File: src/rtl/mem_arb_pkg.sv
// Shared types and constants for the unified instruction/data memory arbiter.
package mem_arb_pkg;

  typedef enum logic [1:0] {
    IDLE,
    CMD,
    WAIT,
    ACK
  } arb_state_t;

  typedef enum logic {
    GNT_FETCH,
    GNT_DATA
  } grant_t;

  localparam logic [2:0] F3_LB  = 3'b000;
  localparam logic [2:0] F3_LH  = 3'b001;
  localparam logic [2:0] F3_LW  = 3'b010;
  localparam logic [2:0] F3_LBU = 3'b100;
  localparam logic [2:0] F3_LHU = 3'b101;

  localparam int LAT_CNT_W = 4;

endpackage

File: src/rtl/mem_arb_perf_cnt.sv
// 32-bit saturating event counter used for the arbiter's stall statistics.
module mem_arb_perf_cnt (
  input  logic        clk,
  input  logic        reset,
  input  logic        inc,
  output logic [31:0] count
);

  always_ff @(posedge clk) begin
    if (reset) begin
      count <= '0;
    end else if (inc && (count != 32'hFFFF_FFFF)) begin
      count <= count + 32'd1;
    end
  end

endmodule

File: src/rtl/unified_mem_arbiter.sv
// Shares one memory port between instruction fetch and load/store, data first with anti-starvation.
// Define ARB_PERF_CNT_EN to add saturating stall-cycle counters on extra output ports.
module unified_mem_arbiter
  import mem_arb_pkg::*;
#(
  parameter int ADDR_W          = 8,
  parameter int MEM_LATENCY     = 1,
  parameter int MAX_DATA_STREAK = 4
) (
  input  logic              clk,
  input  logic              reset,
  input  logic              if_req,
  input  logic [ADDR_W-1:0] if_addr,
  input  logic              if_flush,
  output logic              if_ack,
  output logic [31:0]       if_rdata,
  output logic              if_stall,
  input  logic              dm_req,
  input  logic              dm_we,
  input  logic [ADDR_W-1:0] dm_addr,
  input  logic [31:0]       dm_wdata,
  input  logic [2:0]        dm_func3,
  output logic              dm_ack,
  output logic [31:0]       dm_rdata,
  output logic              dm_stall,
  output logic              mem_read,
  output logic              mem_write,
  output logic [ADDR_W-1:0] mem_addr,
  output logic [31:0]       mem_wdata,
  output logic [2:0]        mem_func3,
  input  logic [31:0]       mem_rdata
`ifdef ARB_PERF_CNT_EN
  ,
  output logic [31:0]       perf_if_stall_cyc,
  output logic [31:0]       perf_dm_stall_cyc
`endif
);

  localparam int STREAK_W = $clog2(MAX_DATA_STREAK + 2);
  localparam logic [STREAK_W-1:0] STREAK_MAX = STREAK_W'(MAX_DATA_STREAK);
  localparam logic [LAT_CNT_W-1:0] LAT_LOAD = LAT_CNT_W'(MEM_LATENCY);
  localparam logic [LAT_CNT_W-1:0] LAT_ONE  = LAT_CNT_W'(1);

  arb_state_t           state;
  arb_state_t           state_next;
  grant_t               grant_q;
  logic [ADDR_W-1:0]    addr_q;
  logic [31:0]          wdata_q;
  logic [2:0]           func3_q;
  logic                 we_q;
  logic                 flushed_q;
  logic [LAT_CNT_W-1:0] lat_cnt;
  logic [STREAK_W-1:0]  streak;
  logic [31:0]          if_rdata_q;
  logic [31:0]          dm_rdata_q;

  logic fetch_cand;
  logic any_cand;
  logic fetch_wins;
  logic fetch_killed;
  logic lat_done;

  // A flushed fetch drops its candidacy for this cycle; a waiting fetch is forced once the data streak is full.
  assign fetch_cand   = if_req & ~if_flush;
  assign any_cand     = fetch_cand | dm_req;
  assign fetch_wins   = fetch_cand & (~dm_req | (streak == STREAK_MAX));
  assign fetch_killed = (grant_q == GNT_FETCH) & (flushed_q | if_flush);
  assign lat_done     = (lat_cnt == LAT_ONE);

  always_ff @(posedge clk) begin
    if (reset) begin
      state <= IDLE;
    end else begin
      state <= state_next;
    end
  end

  always_comb begin
    state_next = state;
    case (state)
      IDLE:    if (any_cand) state_next = CMD;
      CMD:     state_next = WAIT;
      WAIT:    if (lat_done) state_next = fetch_killed ? IDLE : ACK;
      ACK:     state_next = IDLE;
      default: state_next = IDLE;
    endcase
  end

  always_comb begin
    mem_read  = 1'b0;
    mem_write = 1'b0;
    if_ack    = 1'b0;
    dm_ack    = 1'b0;
    if (!reset) begin
      case (state)
        CMD: begin
          mem_read  = ~we_q;
          mem_write = we_q;
        end
        ACK: begin
          if_ack = (grant_q == GNT_FETCH);
          dm_ack = (grant_q == GNT_DATA);
        end
        default: ;
      endcase
    end
  end

  // Command latch, latency countdown, flush tracking and read-data capture.
  always_ff @(posedge clk) begin
    if (reset) begin
      grant_q    <= GNT_FETCH;
      addr_q     <= '0;
      wdata_q    <= '0;
      func3_q    <= '0;
      we_q       <= 1'b0;
      flushed_q  <= 1'b0;
      lat_cnt    <= '0;
      streak     <= '0;
      if_rdata_q <= '0;
      dm_rdata_q <= '0;
    end else begin
      case (state)
        IDLE: begin
          if (any_cand) begin
            flushed_q <= 1'b0;
            if (fetch_wins) begin
              grant_q <= GNT_FETCH;
              addr_q  <= if_addr;
              wdata_q <= '0;
              func3_q <= F3_LW;
              we_q    <= 1'b0;
              streak  <= '0;
            end else begin
              grant_q <= GNT_DATA;
              addr_q  <= dm_addr;
              wdata_q <= dm_wdata;
              func3_q <= dm_func3;
              we_q    <= dm_we;
              if (!if_req) begin
                streak <= '0;
              end else if (streak != STREAK_MAX) begin
                streak <= streak + STREAK_W'(1);
              end
            end
          end
        end
        CMD: begin
          lat_cnt <= LAT_LOAD;
          if ((grant_q == GNT_FETCH) && if_flush) flushed_q <= 1'b1;
        end
        WAIT: begin
          if ((grant_q == GNT_FETCH) && if_flush) flushed_q <= 1'b1;
          if (lat_done) begin
            if (grant_q == GNT_FETCH) begin
              if (!fetch_killed) if_rdata_q <= mem_rdata;
            end else if (!we_q) begin
              dm_rdata_q <= mem_rdata;
            end
          end else begin
            lat_cnt <= lat_cnt - LAT_ONE;
          end
        end
        default: ;
      endcase
    end
  end

  assign if_rdata  = if_rdata_q;
  assign dm_rdata  = dm_rdata_q;
  assign if_stall  = if_req & ~if_ack;
  assign dm_stall  = dm_req & ~dm_ack;
  assign mem_addr  = addr_q;
  assign mem_wdata = wdata_q;
  assign mem_func3 = func3_q;

`ifdef ARB_PERF_CNT_EN
  mem_arb_perf_cnt u_if_stall_cnt (
    .clk   (clk),
    .reset (reset),
    .inc   (if_stall),
    .count (perf_if_stall_cyc)
  );

  mem_arb_perf_cnt u_dm_stall_cnt (
    .clk   (clk),
    .reset (reset),
    .inc   (dm_stall),
    .count (perf_dm_stall_cyc)
  );
`endif

endmodule

File: config.mk
export PLATFORM = ihp-sg13g2
export DESIGN_NAME = unified_mem_arbiter
export DESIGN_NICKNAME = d
export VERILOG_FILES = /design/src/rtl/mem_arb_pkg.sv /design/src/rtl/mem_arb_perf_cnt.sv /design/src/rtl/unified_mem_arbiter.sv
export SDC_FILE = /design/constraint.sdc
export NUM_CORES = 1
export LEC_CHECK = 0
export BUFFER_PORTS_ARGS = -buffer_cell sg13g2_buf_2
export CAP_MARGIN = 10
export CELL_PAD_IN_SITES_DETAIL_PLACEMENT = 0
export CELL_PAD_IN_SITES_GLOBAL_PLACEMENT = 2
export CORE_ASPECT_RATIO = 1.75
export CORE_MARGIN = 20
export CORE_UTILIZATION = 36
export CTS_BUF_LIST = sg13g2_buf_4
export CTS_CLUSTER_SIZE = 8
export DETAILED_ROUTE_END_ITERATION = 10
export PLACE_DENSITY = 0.95
export SLEW_MARGIN = 20
export SYNTH_ARGS = -nofsm -noshare
export SYNTH_HDL_FRONTEND = slang
export SYNTH_SLANG_ARGS = --single-unit
export TNS_END_PERCENT = 5
File: constraint.sdc
create_clock -name clk -period 2.5 [get_ports clk]
set_clock_uncertainty 0.15 [all_clocks]
set_input_delay 0.5 -clock clk [delete_from_list [all_inputs] [get_ports clk]]
set_output_delay 0.5 -clock clk [all_outputs]
set_load 0.01 [all_outputs]
== Yosys cells after proc, flatten, opt, wreduce, memory -nomap -nowiden ==
Cells that the tools add are included.

* Register bits: 119
* Bits of input ports: 89

* $add $sub $neg: 2
* Equality and inequality tests: 11
* Muxes and demuxes: 25
* Bitwise logic cells: 15
* Reduce and logical (&&, ||, !) cells: 12

{| class="wikitable"
|+ Operator list
! operator !! count
|-
| two-way mux 32 bit || 1
|-
| two-way mux 1 bit || 12
|-
| two-way mux 3 bit || 4
|-
| two-way mux 8 bit || 1
|-
| case mux 2 bit (4 select lines) || 1
|-
| case mux 4 bit (2 select lines) || 1
|-
| AND reduction 4 bit || 2
|-
| NOT 1 bit || 7
|-
| two-way mux 2 bit || 3
|-
| != test 2 bit (second input constant) || 3
|-
| AND reduction 2 bit || 3
|-
| AND reduction 3 bit || 2
|-
| bitwise AND 1 bit || 5
|-
| equality test 2 bit (second input constant) || 2
|-
| equality test 4 x 1 -> 1 bit (second input constant) || 1
|-
| two-way mux 4 bit || 1
|-
| nonzero test 2 bit || 2
|-
| subtractor 4 x 1 -> 4 bit (second input constant) || 1
|-
| adder 3 x 1 -> 3 bit (second input constant) || 1
|-
| equality test 3 bit (second input constant) || 1
|-
| != test 3 x 1 -> 1 bit (second input constant) || 1
|-
| != test 3 bit (second input constant) || 1
|-
| bitwise OR 1 bit || 3
|-
| equality test 2 x 1 -> 1 bit (second input constant) || 1
|-
| 5 further kinds || 5
|}

== Depth between registers and ports, before layout ==
* Depth in word-level cells: 5
* Gate-level depth with buffers: 9
* Depth with buffers taken out: 5

== Worst setup path before layout ==
No wires, ideal clock.

* Kind: input port to output port
* Start point: input reset
* End point: output dm_stall
* Arrival: 0.955 ns
* Path slack: 0.895 ns
* Stages on the path: 4
* Path buffers: 1
* Cell sequence: buf_1 nand2b_1 nor3_1 nor2b_1

* Longest elaborated chain between the ends: 3

{| class="wikitable"
|+ RTL lines
! element !! line !! source
|-
| from (decl) || unified_mem_arbiter.sv:11 || <nowiki>input logic reset,</nowiki>
|-
| two-way mux 1 bit || unified_mem_arbiter.sv:94 || <nowiki>if (!reset) begin</nowiki>
|-
| via dm_ack || unified_mem_arbiter.sv:23 || <nowiki>output logic dm_ack,</nowiki>
|-
| NOT 1 bit || unified_mem_arbiter.sv:172 || <nowiki>assign dm_stall = dm_req & ~dm_ack;</nowiki>
|-
| bitwise AND 1 bit || unified_mem_arbiter.sv:172 ||
|-
| to (decl) || unified_mem_arbiter.sv:25 || <nowiki>output logic dm_stall,</nowiki>
|}

The timed path passes the listed nets, and every way through them passes these cells.

== Worst setup path in the final report ==
* Start point: register state[0]
* End point: output dm_stall

* Longest elaborated chain between the ends: 5

{| class="wikitable"
|+ RTL lines
! element !! line !! source
|-
| from (decl) || unified_mem_arbiter.sv:44 || <nowiki>arb_state_t state;</nowiki>
|-
| from (signal assigned) || unified_mem_arbiter.sv:74 || <nowiki>state <= state_next;</nowiki>
|-
| equality test 2 bit || unified_mem_arbiter.sv:95 || <nowiki>case (state)</nowiki>
|-
| two-way mux 1 bit || unified_mem_arbiter.sv:95 ||
|-
| two-way mux 1 bit || unified_mem_arbiter.sv:94 ||
|-
| NOT 1 bit || unified_mem_arbiter.sv:172 ||
|-
| bitwise AND 1 bit || unified_mem_arbiter.sv:172 ||
|}

Every way passes these cells.

==> metrics.csv <==
metric;value;unit
clockBufferDepth;3;
p_total;4352;µW
leakage;0.8984;µW
num_tap_cells;0;
period_share;0.7656;
hpwl;20110;µm
gp_congestion;0.6006;
wirelength_metal2;12210;µm
fin_crit;1.914;ns
pwr_density_cell;324.1;nW/µm²
wl_metal3;12490;µm
cts.sinks;119;
outcome;finished with violations;
wl_per_cell;25.35;µm
yosysWarnings;1;
crit_type;flip-flop to output port;
antennaDiodeCount;0;
placementRows;57;
ys_ff_latch;119;
max_cap_violations;0;
clock-root-buffer;buf_4;
nets;1063;
worstMarginPinSlew;0.2999;ns
cts_tree;done;
cts_buffers;49;
hold_depth;3;
cpLargestDelayFamily;simple AND/OR/NAND/NOR gates;
violations;max-fanout violations;
final_common_cell;buf_2;
path_buf_inv;2;
wl_metal4;172;µm
ir_worst_vdd;12.15;mV
via_per_inst;5.120;
max_freq;0.5225;GHz
insertion_delay;0.38;ns
path_cells;buf_1, nand2b_1, nor3_1, nor2b_1, buf_2;
hold_viol_final;0;
final_cell_mix;buf_2, dfrbpq_1, tiehi, a21oi_1, nand2_1;
worst-path-max-fanout;7;
track_usage;0.07822;
synthCells;594;
dieArea;43230;µm²
syn_area_per_cell;16.83;µm²
worst_ep_required_time;1.85;ns
setup_viol;0;
slew_headroom;0.8804;
drv_slew;0;
grt_max_degree;17;
critPathArrivalTime;1.26;ns
r2r-end;if_rdata[14];
cp-end-kind;output port;
cts_max_level;5;
first_pass_iters;4;
grt_antenna_before_repair;0;
ant_nets;0;
hp-start;dm_wdata[3];
hold_path.class;input pin to flip-flop;
initial_core_util;0.3690;
path_clk_slew;0.04;ns
vias;5023;
nFillCells;1677;
drv_fanout;1;
synth.yosys.seq_area_share;0.5830;
syn_area;9999;µm²
core;27100;µm²
cp_slowest_cell;dfrbpq_1;
fp.dieW;166.0;µm
dieHeight;260.5;µm
areaGrowthSynthToFinish;34.30;%
wirelength;24870;µm
grt_pass1_vias;5473;
drt_iter0_markers;166;
slowest_delay;0.22;ns
reg2reg_depth;7;
post-cts-setup-buffers;0;
yosysUniqueCellTypes;26;
cts_resized;0;
cts_hold_buf;0;
io_pins;202;
rsz0062_at_grt;false;
grt_pass1_wl;38250;µm
start_kind;flip-flop;
drc;0;
drive_gt1_frac;0.2946;
port-buffer-count;201;
overflow;0;
worst_hold_path.endpoint;mem_wdata[3];
rrSetupSlack;0.66;ns
worstReg2RegStart;state[1];
fin_setup_tns;0;ns
-- report_power, final --
| part | internal, µW | switching (µW) | total [µW] |
|---|---|---|---|
| combinational | 148 | 229 | 377 |
| clock | 724 | 532 | 1260 |
| sequential | 2680 | 37.7 | 2720 |
-- through the flow --
| step | util | cell area (µm²) | hold WS, ns | worst slack, ns | instances |
|---|---|---|---|---|---|
| floorplan | - | 10860 | 0.1258 | 0.8949 | 712 |
| global placement | 0.4675 | 12670 | 0.1348 | 0.6073 | 923 |
| detailed placement | 0.4675 | 12670 | 0.1393 | 0.5713 | 923 |
| CTS | 0.4956 | 13430 | 0.1220 | 0.5295 | 981 |
| global route | 0.4956 | 13430 | 0.1048 | 0.4073 | 981 |
| finish | 0.4956 | 13430 | 0.1437 | 0.5861 | 981 |
-- cell families (layout without fill, tap and decap cells) --
kind of cell    Yosys count  in the layout  share of synthesized area
compound gates          166            166                     0.1551
buf+inv                  69            338                    0.05734
flops                   119            119                     0.5830
mux                       1              1                   0.001815
other cells               1            119                  0.0007258
simple gates            238            238                     0.2020
-- cell usage after synthesis (all sizes together) --
master  instances  area (µm²)
dfrbpq        119        5830
nand2b          6       54.43
inv            12       65.32
a22oi           1       10.85
nand3          38       344.7
nor2b          12       112.5
buf            57       508.0
mux2            1       18.14
nand3b          1       12.70
or4             1       14.52
and2            4       36.29
tiehi           1       7.258
a21oi         115        1043
nor2           13       94.35
nor3           16       152.4
nor4            3       43.55
a221oi          8       116.1
o21ai          42       381.0
nand2         144        1154
-- worst max path at each step --
stage | from | to | slack [ns] | cells after the start
final | state[0] | dm_stall | 0.59 | 5
after global routing | state[0] | if_stall | 0.41 | 5
after CTS | state[0] | if_stall | 0.53 | 5
after detailed placement | if_flush | mem_wdata[28] | 0.57 | 7
after global placement | if_req | mem_wdata[23] | 0.61 | 7
after floorplan | reset | dm_stall | 0.89 | 4
-- worst min-delay path, delay by kind of cell --
kind            cells  cell delay (ns)
simple gates        1             0.03
buf+inv             1             0.06
compound gates      1             0.05
-- sequential cells by signal (all words and copies together), names as in the netlist --
signal	flops
mem_func3	3
streak	3
we_q	1
if_rdata	32
grant_q	1
mem_addr	8
lat_cnt	4
flushed_q	1
mem_wdata	32
dm_rdata	32
state	2
-- routing by layer --
| layer | up-vias | part of all wire | GRT usage |
|---|---|---|---|
| Metal5 | - | 0 | 0 |
| Metal4 | 0 | 0.0069 | 0 |
| Metal3 | 33 | 0.50 | 0.1380 |
| Metal2 | 2248 | 0.49 | 0.1788 |
| Metal1 | 2742 | - | - |
-- area by class of cell --
class,count,area [µm²],area share
clock buffer,49,711.2,0.05297
multi-input combinational,405,3589,0.2673
timing repair buffer,268,2321,0.1728
tie,119,863.7,0.06432
sequential,119,5830,0.4341
inverter,12,65.32,0.004864
clock inverter,9,48.99,0.003648
No activity file was read; power rests on OpenSTA's default activity.
